**src/rtl/riscv151_mem_pkg.sv**
```systemverilog
// Shared definitions for the Riscv151 data-memory path: funct3 codes, access
// sizes, load/store unit states and small decode helpers.
package riscv151_mem_pkg;

    localparam logic [2:0] F3_LB  = 3'b000;
    localparam logic [2:0] F3_LH  = 3'b001;
    localparam logic [2:0] F3_LW  = 3'b010;
    localparam logic [2:0] F3_LBU = 3'b100;
    localparam logic [2:0] F3_LHU = 3'b101;

    typedef enum logic [1:0] {
        SIZE_B = 2'b00,
        SIZE_H = 2'b01,
        SIZE_W = 2'b10
    } size_e;

    typedef enum logic {
        ST_IDLE  = 1'b0,
        ST_SPLIT = 1'b1
    } state_e;

    function automatic logic [3:0] size_mask(input logic [1:0] size);
        case (size)
            SIZE_B:  return 4'b0001;
            SIZE_H:  return 4'b0011;
            default: return 4'b1111;
        endcase
    endfunction

    // Unsigned loads have no store counterpart.
    function automatic logic f3_legal(input logic we, input logic [2:0] f3);
        case (f3)
            F3_LB, F3_LH, F3_LW: return 1'b1;
            F3_LBU, F3_LHU:      return ~we;
            default:             return 1'b0;
        endcase
    endfunction

    function automatic logic misaligned(input logic [2:0] f3, input logic [1:0] off);
        return ((f3[1:0] == SIZE_H) && (off == 2'd3)) ||
               ((f3[1:0] == SIZE_W) && (off != 2'd0));
    endfunction

endpackage

```
**src/rtl/dmem_lane_align.sv**
```systemverilog
// Combinational byte-lane steering: store enables/data for either half of an
// access, and load extraction plus sign/zero extension from a two-word window.
module dmem_lane_align
    import riscv151_mem_pkg::*;
(
    input  logic [1:0]  st_size,
    input  logic [1:0]  st_off,
    input  logic        st_second,
    input  logic [31:0] st_wdata,
    output logic [3:0]  st_we,
    output logic [31:0] st_lane_wdata,
    input  logic [2:0]  ld_funct3,
    input  logic [1:0]  ld_off,
    input  logic [31:0] ld_word0,
    input  logic [31:0] ld_word1,
    output logic [31:0] ld_data
);

    logic [7:0]  we_wide;
    logic [63:0] wdata_wide;
    logic [63:0] rdata_wide;
    logic        unused_hi;

    // Shifting across an 8-lane window yields both halves of a split access.
    assign we_wide       = {4'b0000, size_mask(st_size)} << st_off;
    assign wdata_wide    = {32'b0, st_wdata} << {st_off, 3'b000};
    assign st_we         = st_second ? we_wide[7:4] : we_wide[3:0];
    assign st_lane_wdata = st_second ? wdata_wide[63:32] : wdata_wide[31:0];

    assign rdata_wide = {ld_word1, ld_word0} >> {ld_off, 3'b000};
    assign unused_hi  = ^rdata_wide[63:32];

    always_comb begin
        // NOTE: ld_data gets a default before the case so no path leaves it unassigned (no latch).
        ld_data = rdata_wide[31:0];
        case (ld_funct3)
            F3_LB:   ld_data = {{24{rdata_wide[7]}}, rdata_wide[7:0]};
            F3_LH:   ld_data = {{16{rdata_wide[15]}}, rdata_wide[15:0]};
            F3_LBU:  ld_data = {24'b0, rdata_wide[7:0]};
            F3_LHU:  ld_data = {16'b0, rdata_wide[15:0]};
            default: ;
        endcase
    end

endmodule

```
**src/rtl/dmem_access_unit.sv**
```systemverilog
// RV32I load/store unit in front of a synchronous word-wide DMEM; splits
// misaligned accesses into two consecutive word accesses.
module dmem_access_unit
    import riscv151_mem_pkg::*;
#(
    parameter int ADDR_WIDTH = 14
) (
    input  logic                  clk,
    input  logic                  rst,
    input  logic                  req_valid,
    output logic                  req_ready,
    input  logic                  req_we,
    input  logic [2:0]            req_funct3,
    input  logic [31:0]           req_addr,
    input  logic [31:0]           req_wdata,
    output logic                  rsp_valid,
    output logic [31:0]           rsp_rdata,
    output logic                  rsp_fault,
    output logic                  mem_en,
    output logic [3:0]            mem_we,
    output logic [ADDR_WIDTH-1:0] mem_addr,
    output logic [31:0]           mem_wdata,
    input  logic [31:0]           mem_rdata
);

    localparam logic [ADDR_WIDTH-1:0] IDX_ONE = 1;

    state_e                state;
    logic                  r_we;
    logic [2:0]            r_f3;
    logic [1:0]            r_off;
    logic [ADDR_WIDTH-1:0] r_idx;
    logic [31:0]           r_wdata;
    logic [31:0]           held_word;
    logic                  r_split;

    logic        in_split, accept, legal;
    logic [3:0]  st_we;
    logic [31:0] st_lane_wdata, ld_data;
    logic        unused_addr;

    assign in_split    = (state == ST_SPLIT);
    assign req_ready   = (state == ST_IDLE) & ~rst;
    assign accept      = req_valid & req_ready;
    assign legal       = f3_legal(req_we, req_funct3);
    assign unused_addr = ^{req_addr[31:ADDR_WIDTH+2]};

    dmem_lane_align u_align (
        .st_size       (in_split ? r_f3[1:0] : req_funct3[1:0]),
        .st_off        (in_split ? r_off : req_addr[1:0]),
        .st_second     (in_split),
        .st_wdata      (in_split ? r_wdata : req_wdata),
        .st_we         (st_we),
        .st_lane_wdata (st_lane_wdata),
        .ld_funct3     (r_f3),
        .ld_off        (r_off),
        .ld_word0      (r_split ? held_word : mem_rdata),
        .ld_word1      (mem_rdata),
        .ld_data       (ld_data)
    );

    always_comb begin
        mem_en    = 1'b0;
        mem_we    = 4'b0000;
        mem_addr  = req_addr[ADDR_WIDTH+1:2];
        mem_wdata = st_lane_wdata;
        if (in_split) begin
            mem_addr = r_idx + IDX_ONE;
            mem_en   = ~rst;
            mem_we   = (r_we & ~rst) ? st_we : 4'b0000;
        end else if (accept & legal) begin
            mem_en = 1'b1;
            mem_we = req_we ? st_we : 4'b0000;
        end
    end

    // Load data arrives one cycle after the access, so it is steered here from the registered request.
    assign rsp_rdata = (rsp_valid & ~rsp_fault & ~r_we) ? ld_data : 32'b0;

    always_ff @(posedge clk) begin
        // NOTE: state registers use non-blocking assignments so every flop samples pre-edge values.
        if (rst) begin
            state     <= ST_IDLE;
            rsp_valid <= 1'b0;
            rsp_fault <= 1'b0;
            held_word <= 32'b0;
            r_we      <= 1'b0;
            r_f3      <= 3'b000;
            r_off     <= 2'b00;
            r_idx     <= '0;
            r_wdata   <= 32'b0;
            r_split   <= 1'b0;
        end else begin
            rsp_valid <= 1'b0;
            rsp_fault <= 1'b0;
            case (state)
                ST_IDLE: begin
                    if (accept) begin
                        r_we    <= req_we;
                        r_f3    <= req_funct3;
                        r_off   <= req_addr[1:0];
                        r_idx   <= req_addr[ADDR_WIDTH+1:2];
                        r_wdata <= req_wdata;
                        r_split <= 1'b0;
                        if (legal && misaligned(req_funct3, req_addr[1:0])) begin
                            state <= ST_SPLIT;
                        end else begin
                            rsp_valid <= 1'b1;
                            rsp_fault <= ~legal;
                        end
                    end
                end
                ST_SPLIT: begin
                    held_word <= mem_rdata;
                    r_split   <= 1'b1;
                    rsp_valid <= 1'b1;
                    state     <= ST_IDLE;
                end
                default: state <= ST_IDLE;
            endcase
        end
    end

endmodule

```
**config.mk**
```make
export PLATFORM = asap7
export DESIGN_NAME = dmem_access_unit
export DESIGN_NICKNAME = d
export VERILOG_FILES = /design/src/rtl/riscv151_mem_pkg.sv /design/src/rtl/dmem_lane_align.sv /design/src/rtl/dmem_access_unit.sv
export SDC_FILE = /design/constraint.sdc
export NUM_CORES = 1
export LEC_CHECK = 0
export BUFFER_PORTS_ARGS = -buffer_cell BUFx2_ASAP7_75t_R
export CAP_MARGIN = 5
export CORE_MARGIN = 1
export CORE_UTILIZATION = 51
export CORNER = TC
export DETAILED_ROUTE_END_ITERATION = 8
export PLACE_DENSITY = 0.8
export SETUP_SLACK_MARGIN = 15.0
export SLEW_MARGIN = 0
export SYNTH_ARGS = -nofsm -noshare
export SYNTH_HDL_FRONTEND = slang
export SYNTH_SLANG_ARGS = --single-unit
```
**constraint.sdc**
```tcl
# times in ps, capacitances in fF
create_clock -name clk -period 410 [get_ports clk]
set_clock_uncertainty 15 [all_clocks]
set_input_delay 102.5 -clock clk [delete_from_list [all_inputs] [get_ports clk]]
set_output_delay 102.5 -clock clk [all_outputs]
set_load 0.5 [all_outputs]
```
==> results of run 1 <==
## routing by layer
| metal | vias to the layer above | routed length [µm] | track usage |
|---|---|---|---|
| M1 | 3758 | - | - |
| M2 | 5264 | 1020 | 0.314 |
| M3 | 976 | 1420 | 0.258 |
| M4 | 138 | 510 | 0.0465 |
| M5 | 2 | 131 | 0.0392 |
| M6 | 2 | 0 | 0 |
| M7 | - | 2 | 0.000856 |
## final cells by class
cell class / instances / area (µm²)
Multi-Input combinational cell: 720 / 73.8
Fill cell: 1052 / 65.9
Timing Repair Buffer: 284 / 27.9
Sequential cell: 88 / 25.7
Tap cell: 104 / 3.03
Inverter: 53 / 2.42
Clock buffer: 13 / 1.88
Clock inverter: 3 / 0.321
## cell usage in the layout, fill, tap and decap left out, types with 2 or more instances in the layout
cell,count
BUFx3,136
AND3x4,3
AND2x4,17
NAND2x1,75
BUFx12f,10
NAND2x2,6
BUFx16f,2
AND2x2,70
BUFx4,12
DFFHQNx1,85
NOR2x1,38
OA211x2,83
NOR2x2,5
AO21x1,127
INVx5,2
BUFx2,96
OR2x2,33
INVx1,50
AO221x1,16
OA222x2,7
DFFHQNx2,3
AOI21x1,2
BUFx4f,2
XOR2x2,5
INVx4,2
BUFx10,3
AOI211x1,2
OAI21x1,53
OR3x1,32
OR4x1,3
AND3x1,20
BUFx6f,35
OA21x2,98
AO22x2,6
AO22x1,4
AND4x1,7
## power by group through the flow
| stage | registers [mW] | logic [mW] | clock network, mW |
|---|---|---|---|
| CTS | 0.295 | 0.319 | 0.191 |
| global route | 0.297 | 0.353 | 0.199 |
| detailed placement | 0.305 | 0.293 | 0 |
| finish | 0.296 | 0.340 | 0.192 |
| global placement | 0.305 | 0.291 | 0 |
| floorplan | 0.304 | 0.219 | 0 |
## flip-flops by register name, summed over array words and instances (netlist names)
| signal | count |
|---|---|
| r_we | 1 |
| r_off | 2 |
| held_word | 32 |
| r_idx | 14 |
| r_f3 | 3 |
| r_split | 1 |
| rsp_valid | 1 |
| r_wdata | 32 |
| rsp_fault | 1 |
| in_split | 1 |
## timing repair
item,in CTS,in global routing
pin swaps,30,43
setup endpoints to repair,81,82
setup buffers,24,11
cloned,10,6
gates resized for setup,106,86
## cell families after synthesis
family / count (synthesis) / share of synthesized area
AND/OR/NAND/NOR: 311 / 0.260
buffers and inverters: 134 / 0.0787
AO/OA/AOI/OAI: 403 / 0.410
XOR/XNOR: 5 / 0.00760
flip-flops: 88 / 0.243
## stage by stage
step / power (mW) / instance area (µm²) / util / hold slack [ps] / setup TNS [ps]
final: 0.828 / 135 / 0.672 / 38.9 / -4002
after global routing: 0.849 / 135 / 0.672 / 36.1 / -4778
after CTS: 0.805 / 131 / 0.653 / 37.8 / -3763
after detailed placement: 0.598 / 122 / 0.607 / 53.2 / -832
after global placement: 0.596 / 122 / 0.607 / 52.6 / -789
after floorplan: 0.523 / 106 / - / 51.6 / -20.9
## cells in the mapped netlist
cell type  number  area, µm²
AOI22x1         1      0.146
AO21x1        127       11.1
NOR2x1         42       3.67
OR3x1          32       2.80
AOI21x1         2      0.233
AND4x1          7      0.714
BUFx6f          1      0.146
OR4x1           3      0.306
OA31x2          1      0.219
OR2x2          33       2.89
AND2x2         87       7.61
XOR2x2          5      0.802
BUFx2          80       5.83
AO22x1         10       1.31
AND3x1         24       2.10
OA211x2        83       9.68
OA222x2         7       1.22
AO32x1          1      0.117
OA21x2         98       10.0
OR3x2           1      0.102
AO221x1        16       2.33
OA22x2          1      0.146
OAI21x1        53       6.18
NOR3x1          1      0.160
AOI211x1        2      0.350
NAND2x1        81       7.09
INVx1          53       2.32
AOI221x1        1      0.204
DFFHQNx1       88       25.7
## worst max path at each step
| stage | startpoint | to | slack, ps | depth (start not counted) |
|---|---|---|---|---|
| CTS | r_split$_SDFFE_PP0P_ | rsp_rdata[29] | -67 | 8 |
| floorplan | r_idx[0]$_SDFFE_PP0P_ | mem_addr[11] | -11 | 7 |
| finish | r_off[0]$_SDFFE_PP0P_ | rsp_rdata[30] | -70 | 8 |
| global placement | req_addr[0] | mem_wdata[24] | -24 | 9 |
| detailed placement | mem_rdata[31] | rsp_rdata[18] | -25 | 9 |
| global route | r_off[0]$_SDFFE_PP0P_ | rsp_rdata[18] | -80 | 8 |
==> impl_metrics.py, run 1 <==
metrics = {
    "final_layout": {
        "nets": 1259,
        "diodes": 0,
        "area_growth_pct": 28.1,
        "final_layout_size_suffix_gt1_frac": 0.555,
        "fin_cells": 1265,
    },
    "floorplanning": {
        "die-area_um2": 268,
        "fp.dieH_um": 16.4,
        "fp.dieW_um": 16.4,
        "ios": 189,
        "core_area_um2": 201,
        "initial_core_util": 0.525,
        "rows": 52,
    },
    "run": {
        "cap_violations": 0,
    },
    "clocking": {
        "clkSinkCount": 88,
        "cts_hold_buf": 0,
        "htree_levels": 3,
        "clk_pin_slew_ps": 31,
        "clock_latency_ps": 66,
        "clockBufferDepth": 2,
        "cts_tree": "built",
        "cts_made_buffers": 9,
        "root_buffer": "BUFx4",
    },
    "sta": {
        "slew_headroom": 0.580,
        "tightest_slew_ps": 135,
        "period_needed_ps": 480,
        "final_max_slew_viol_count": 0,
        "max_freq_mhz": 2080,
        "setup_ws_ps": -70.3,
        "rsz0062_at_grt": "true",
        "hold_viol": 0,
        "finalSetupViolCount": 76,
        "timing.final.crit_share": 1.17,
    },
    "global_route": {
        "grt.total_usage": 0.135,
        "grt_pass1_wl_um": 4650,
        "grt_max_degree": 52,
        "grt_overflow": 0,
        "grt_pass1_vias": 9074,
    },
    "setup_path": {
        "critical_path.endpoint_type": "output port",
        "r2r-end": "r_idx[10]$_SDFFE_PP0P_",
        "critPathKind": "reg2out",
        "path_max_fanout": 7,
        "crit_required_ps": 293,
        "crit_buf_inv": 4,
        "critical-path-max-stage-delay_ps": 80,
        "critical_path.top_delay_family": "buffers and inverters",
        "critPathSlowestCell": "DFFHQNx2",
        "crit_chain": "BUFx6f > BUFx12f > OA211x2 > OR4x1 > BUFx6f > OA21x2 > NAND2x1 > BUFx3",
        "cpMostUsedCell": "BUFx6f",
        "worstRegToRegCells": 7,
        "r2r_slack_ps": 91,
        "start_kind": "flip-flop",
        "worstPathArrival_ps": 363,
        "r2r-start": "in_split$_SDFF_PP0_",
    },
    "drt": {
        "drtAntennaViolNets": 0,
        "avgRoutedWirePerCell_um": 2.44,
        "via_count": 10140,
        "drtPass1Iterations": 4,
        "wl_um": 3080,
        "drt_iter0_drc": 314,
        "drc": 0,
        "post_drt_via_cell_ratio": 8.02,
    },
    "pwr": {
        "powerDensity_nw_per_um2": 6130,
        "combPwrFrac": 0.411,
        "p_int_mw": 0.560,
        "peakVddDrop_v": 0.00208,
        "p_leak_nw": 139,
        "power_frac_seq": 0.357,
        "pwr-share-clk": 0.232,
        "p_sw_frac": 0.324,
        "p_sw_mw": 0.268,
    },
    "hold_path": {
        "hold_depth": 2,
        "hold_start": "req_addr[14]",
        "hold_class": "in2reg",
        "min_to": "r_idx[12]$_SDFFE_PP0P_",
    },
    "logic_synthesis": {
        "ys_types": 29,
        "synth_area_um2": 105,
        "syn_avg_cell_area_um2": 0.112,
        "ys_ff_latch": 88,
        "syn_nets": 1044,
        "yosys_warnings": 1,
        "synthCells": 941,
        "ys_seq_area_frac": 0.243,
    },
    "placement": {
        "hpwl_um": 2050,
        "gp_congestion": 0.586,
        "dp_cells": 1200,
        "pre_cts_slack_ps": -25.2,
        "portBuffers": 172,
    },
    "outcome": {
        "status": "finished with violations",
        "violations": "setup timing",
    },
}
Note: power is estimated with default switching activity, not from simulation.
==> run 2: changes to the inputs <==
--- a/config.mk
+++ b/config.mk
@@ -10,7 +10,9 @@
 export CORE_MARGIN = 1
 export CORE_UTILIZATION = 51
 export CORNER = TC
+export CTS_BUF_LIST = BUFx8_ASAP7_75t_R
 export DETAILED_ROUTE_END_ITERATION = 8
+export HOLD_SLACK_MARGIN = 15.0
 export PLACE_DENSITY = 0.8
 export SETUP_SLACK_MARGIN = 15.0
 export SLEW_MARGIN = 0
==> run 2 against run 1 <==
The flow still finishes with violations (setup timing). Sequential share of layout area rose by 0.47 points. Hold slack gained 14 ps. Flip-flop and latch count unchanged. Final area fell by 2.4%. Setup slack better by 12 ps. Clock power barely moved. Critical path depth stayed put. Sequential power barely moved. Critical path type unchanged. Largest cell class unchanged. Largest power group unchanged.
==> impl_metrics.py, run 2 (synthesis results as in run 1) <==
metrics = {
    "pwr": {
        "powerDensity_nw_per_um2": 6150,
        "total_power_mw": 0.811,
        "pwr-share-clk": 0.235,
        "combPwrFrac": 0.399,
        "p_sw_frac": 0.326,
        "p_leak_nw": 132,
        "power_frac_seq": 0.366,
        "p_int_mw": 0.546,
        "p_sw_mw": 0.265,
        "peakVddDrop_v": 0.00252,
    },
    "outcome": {
        "violations": "setup timing",
        "status": "finished with violations",
    },
    "placement": {
        "dp_cells": 1200,
        "hpwl_um": 2050,
        "postPlaceCellArea_um2": 122,
        "gp_congestion": 0.586,
        "portBuffers": 172,
    },
    "setup_path": {
        "critical-path-max-stage-delay_ps": 77,
        "cpMostUsedCell": "BUFx6f",
        "r2r-start": "in_split$_SDFF_PP0_",
        "start_kind": "flip-flop",
        "crit_buf_inv": 4,
        "r2r-end": "r_idx[10]$_SDFFE_PP0P_",
        "r2r_slack_ps": 95,
        "critical_path.top_delay_family": "buffers and inverters",
        "worstPathArrival_ps": 350,
        "crit_chain": "BUFx6f > BUFx4f > OA211x2 > OR4x1 > BUFx6f > OA21x2 > NAND2x1 > BUFx3",
        "worstRegToRegCells": 7,
        "crit_start": "r_off[0]$_SDFFE_PP0P_",
        "critical_path.endpoint_type": "output port",
        "critPathSlowestCell": "DFFHQNx2",
        "path_max_fanout": 10,
        "crit_required_ps": 293,
        "critPathKind": "reg2out",
    },
    "drt": {
        "post_drt_via_cell_ratio": 8.00,
        "dr_wl_m4_um": 520,
        "detail_route.wirelength.m2_um": 991,
        "drtPass1Iterations": 4,
        "m3WireLength_um": 1350,
        "via_count": 10000,
        "drt_iter0_drc": 363,
        "drtAntennaViolNets": 0,
        "drc": 0,
        "wl_um": 2980,
        "avgRoutedWirePerCell_um": 2.39,
    },
    "sta": {
        "rsz0062_at_grt": "true",
        "tns_ps": -3069,
        "setup_ws_ps": -57.8,
        "tightest_slew_ps": 118,
        "final_max_slew_viol_count": 0,
        "slew_headroom": 0.632,
        "hold_viol": 0,
        "max_freq_mhz": 2140,
        "finalSetupViolCount": 75,
        "timing.final.crit_share": 1.14,
        "period_needed_ps": 468,
    },
    "floorplanning": {
        "die-area_um2": 268,
        "rows": 52,
        "initial_core_util": 0.525,
        "fp.dieW_um": 16.4,
        "fp.dieH_um": 16.4,
        "ios": 189,
        "core_area_um2": 201,
    },
    "clocking": {
        "cts_tree": "built",
        "root_buffer": "BUFx8",
        "clk_pin_slew_ps": 19,
        "cts_made_buffers": 9,
        "clkSinkCount": 88,
        "htree_levels": 3,
        "clock_latency_ps": 56,
        "clockBufferDepth": 2,
    },
    "hold_path": {
        "hold_start": "r_wdata[2]$_SDFFE_PP0P_",
        "hold_depth": 2,
        "hold_class": "reg2reg",
        "min_to": "r_wdata[2]$_SDFFE_PP0P_",
    },
    "global_route": {
        "grt_max_degree": 71,
        "grt_overflow": 0,
        "grt_pass1_wl_um": 4580,
        "grt_pass1_vias": 9002,
        "grt.total_usage": 0.133,
    },
    "final_layout": {
        "diodes": 0,
        "area_growth_pct": 25.0,
        "final_layout_size_suffix_gt1_frac": 0.545,
        "layout_common_cells": "127 x AO21x1, 116 x BUFx3, 108 x BUFx2, 98 x OA21x2, 85 x DFFHQNx1",
        "final_common_cell": "AO21x1",
        "utilization": 0.656,
        "fin_cells": 1250,
        "nets": 1244,
        "fin_area_um2": 132,
        "largest_registers": "held_word (32), r_wdata (32), r_idx (14)",
    },
    "run": {
        "cap_violations": 0,
    },
}
run 2: cell types whose count changed in the layout (fill, tap and decap cells not counted), moves of 3 or more:
cell	delta
BUFx3	-20
AND2x2	+9
BUFx12f	-6
AO22x2	-4
AO22x1	+4
BUFx10	-3
BUFx4	-11
AND2x4	-9
BUFx8	+10
BUFx2	+12
run 2: worst reg2reg max path: cells and delay by family, from the launching register on:
family | cells | stage delay [ps]
buffers and inverters | 4 | 113
AND/OR/NAND/NOR | 2 | 59
flip-flops | 1 | 73
AO/OA/AOI/OAI | 1 | 44
run 2: worst max path at each step:
stage,cells past startpoint,to,slack [ps]
floorplan,7,mem_addr[11],-11
global placement,9,mem_wdata[24],-24
detailed placement,9,rsp_rdata[18],-25
CTS,9,rsp_rdata[26],-55
global route,7,rsp_rdata[18],-74
finish,8,rsp_rdata[27],-58
run 2: metal layers:
metal  track usage  part of all wire
M7               0                 0
M2           0.311              0.33
M4          0.0511              0.17
M5          0.0371             0.040
M3           0.250              0.45
M6               0                 0
run 2: layout make-up:
class | instances | area [µm²]
Clock buffer | 10 | 1.75
Clock inverter | 6 | 0.525
Inverter | 53 | 2.42
Sequential cell | 88 | 25.7
Fill cell | 1085 | 69.1
Timing Repair Buffer | 269 | 25.1
Multi-Input combinational cell | 720 | 73.3
Tap cell | 104 | 3.03
run 2: what timing repair did:
action | 4_1_cts | 5_1_grt
gates resized for setup | 69 | 82
endpoints found under the setup margin | 78 | 83
hold buffers | 0 | 0
cloned | 9 | 0
pin swaps | 13 | 30
setup buffers | 18 | 8
run 2: power by group through the flow:
stage                     combinational, mW  sequential, mW  clock [mW]
after floorplan                       0.219           0.304           0
after global placement                0.291           0.305           0
after detailed placement              0.293           0.305           0
after CTS                             0.307           0.297       0.191
after global routing                  0.336           0.298       0.198
final                                 0.323           0.297       0.191
run 2: stage by stage:
| stage | setup WS (ps) | hold WS (ps) |
|---|---|---|
| after floorplan | -10.8 | 51.6 |
| after global placement | -24.0 | 52.6 |
| after detailed placement | -25.2 | 53.2 |
| after CTS | -55.1 | 52.8 |
| after global routing | -74.4 | 52.2 |
| final | -57.8 | 52.9 |
==> run 3: changes to the inputs <==
--- a/config.mk
+++ b/config.mk
@@ -7,7 +7,7 @@
 export LEC_CHECK = 0
 export BUFFER_PORTS_ARGS = -buffer_cell BUFx2_ASAP7_75t_R
 export CAP_MARGIN = 5
-export CORE_MARGIN = 1
+export CORE_MARGIN = 3
 export CORE_UTILIZATION = 51
 export CORNER = TC
 export CTS_BUF_LIST = BUFx8_ASAP7_75t_R
==> run 3 against run 2 <==
Flip-flop and latch count did not move. Critical path depth is 1 higher. Wire length up 14%. Clock power decreased by 8%. Via count rose by 1.1%. The flow still finishes with violations (setup timing). Register-to-register slack got worse by 11 ps. Largest cell class unchanged. Largest power group unchanged. Fmax grew 0.89%. Sequential power about the same. Critical endpoint is now mem_wdata[24]. Non-clock buffer count is 23 higher.
==> impl_metrics.py, run 3 (synthesis results as in run 1) <==
metrics = {
    "final_layout": {
        "area_growth_pct": 28.8,
        "final_layout_size_suffix_gt1_frac": 0.557,
        "final_common_cell": "BUFx3",
        "fin_cells": 1273,
        "largest_registers": "held_word (32), r_wdata (32), r_idx (14)",
        "diodes": 0,
        "utilization": 0.676,
        "layout_common_cells": "130 x BUFx3, 127 x AO21x1, 98 x OA21x2, 96 x BUFx2, 85 x DFFHQNx1",
        "nets": 1268,
    },
    "setup_path": {
        "crit_required_ps": 293,
        "critical_path.endpoint_type": "output port",
        "worstPathArrival_ps": 346,
        "start_kind": "flip-flop",
        "critPathKind": "reg2out",
        "path_max_fanout": 8,
    },
    "outcome": {
        "violations": "setup timing",
        "status": "finished with violations",
    },
    "sta": {
        "slew_headroom": 0.536,
        "tns_ps": -2886,
        "setup_ws_ps": -53.7,
        "timing.final.crit_share": 1.13,
        "max_freq_mhz": 2160,
        "period_needed_ps": 464,
        "tightest_slew_ps": 148,
        "finalSetupViolCount": 74,
        "final_max_slew_viol_count": 0,
        "hold_viol": 0,
        "rsz0062_at_grt": "true",
    },
    "pwr": {
        "p_leak_nw": 140,
        "power_frac_seq": 0.362,
        "peakVddDrop_v": 0.00254,
        "combPwrFrac": 0.424,
        "pwr-share-clk": 0.214,
        "powerDensity_nw_per_um2": 6060,
        "p_int_mw": 0.561,
        "p_sw_mw": 0.261,
        "p_sw_frac": 0.317,
        "total_power_mw": 0.822,
    },
    "placement": {
        "hpwl_um": 2400,
        "dp_cells": 1205,
        "portBuffers": 172,
        "gp_congestion": 0.577,
    },
    "clocking": {
        "htree_levels": 3,
        "clkSinkCount": 88,
        "cts_hold_buf": 0,
        "root_buffer": "BUFx8",
        "cts_tree": "built",
        "clock_latency_ps": 54,
        "cts_made_buffers": 9,
        "clk_pin_slew_ps": 19,
        "clockBufferDepth": 2,
    },
    "drt": {
        "post_drt_via_cell_ratio": 7.94,
        "avgRoutedWirePerCell_um": 2.67,
        "drtAntennaViolNets": 0,
        "via_count": 10112,
        "drc": 0,
        "drtPass1Iterations": 4,
        "wl_um": 3400,
        "drt_iter0_drc": 257,
    },
    "floorplanning": {
        "rows": 52,
        "die-area_um2": 415,
        "initial_core_util": 0.525,
        "fp.dieH_um": 20.4,
        "fp.dieW_um": 20.4,
        "ios": 189,
        "core_area_um2": 201,
    },
    "global_route": {
        "grt_pass1_wl_um": 4840,
        "grt.total_usage": 0.0919,
        "grt_overflow": 0,
        "grt_pass1_vias": 8633,
        "grt_max_degree": 53,
    },
    "run": {
        "cap_violations": 0,
    },
    "hold_path": {
        "hold_class": "reg2reg",
    },
}
[run 3: cell types whose count changed in the layout (fill, tap and decap cells not counted), sizes merged]
cell and change:
AND2 +1, INV -1, BUF +23
[run 3: area by class of cell]
cell class                      count  area, µm²
Inverter                           53       2.43
Fill cell                        1024       65.1
Sequential cell                    88       25.7
Multi-Input combinational cell    721       73.5
Tap cell                          104       3.03
Clock buffer                       10       1.75
Clock inverter                      5      0.292
Timing Repair Buffer              292       29.0
[run 3: repair_timing]
action | in CTS | in global routing
setup endpoints to repair | 79 | 81
cloned | 11 | 6
pin swaps | 29 | 28
setup buffers | 26 | 14
resized for setup | 156 | 57
[run 3: final timing paths]
| path | startpoint | end | slack (ps) | cells after the start |
|---|---|---|---|---|
| worst max-delay path | r_off[0]$_SDFFE_PP0P_ | mem_wdata[24] | -54 | 9 |
| worst min-delay path | r_wdata[1]$_SDFFE_PP0P_ | r_wdata[1]$_SDFFE_PP0P_ | 53 | 2 |
| worst max register to register | in_split$_SDFF_PP0_ | r_we$_SDFFE_PP0P_ | 85 | 6 |
| worst min register to register | r_wdata[1]$_SDFFE_PP0P_ | r_wdata[1]$_SDFFE_PP0P_ | 53 | 2 |
[run 3: critical path: stages, from the launching register on]
cell and delay (ps):
DFFHQNx2 66, BUFx6f 25, BUFx6f 18, NAND2x2 17
NAND2x2 17, BUFx6f 24, OA211x2 38, OR3x1 30
OA211x2 35, BUFx3 19
[run 3: layer usage]
layer,part of all wire,wire length [µm],global-route usage,vias to the layer above
M6,0,0,0,0
M2,0.31,1050,0.193,5244
M7,0,0,0,-
M4,0.19,647,0.0531,140
M1,-,-,-,3777
M3,0.44,1480,0.168,951
M5,0.065,221,0.0371,0
[run 3: through the flow]
step | cell area (µm²) | setup slack (ps) | hold slack, ps
detailed placement | 122 | -25.1 | 52.9
CTS | 132 | -56.0 | 53.2
floorplan | 106 | -10.8 | 51.6
global placement | 122 | -25.0 | 52.4
global route | 136 | -62.2 | 53.4
finish | 136 | -53.7 | 52.8
[run 3: power groups by stage]
stage / Sequential (mW) / Clock (mW) / Combinational, mW
after floorplan: 0.304 / 0 / 0.219
after global placement: 0.305 / 0 / 0.294
after detailed placement: 0.306 / 0 / 0.297
after CTS: 0.297 / 0.177 / 0.333
after global routing: 0.299 / 0.183 / 0.362
final: 0.297 / 0.176 / 0.349
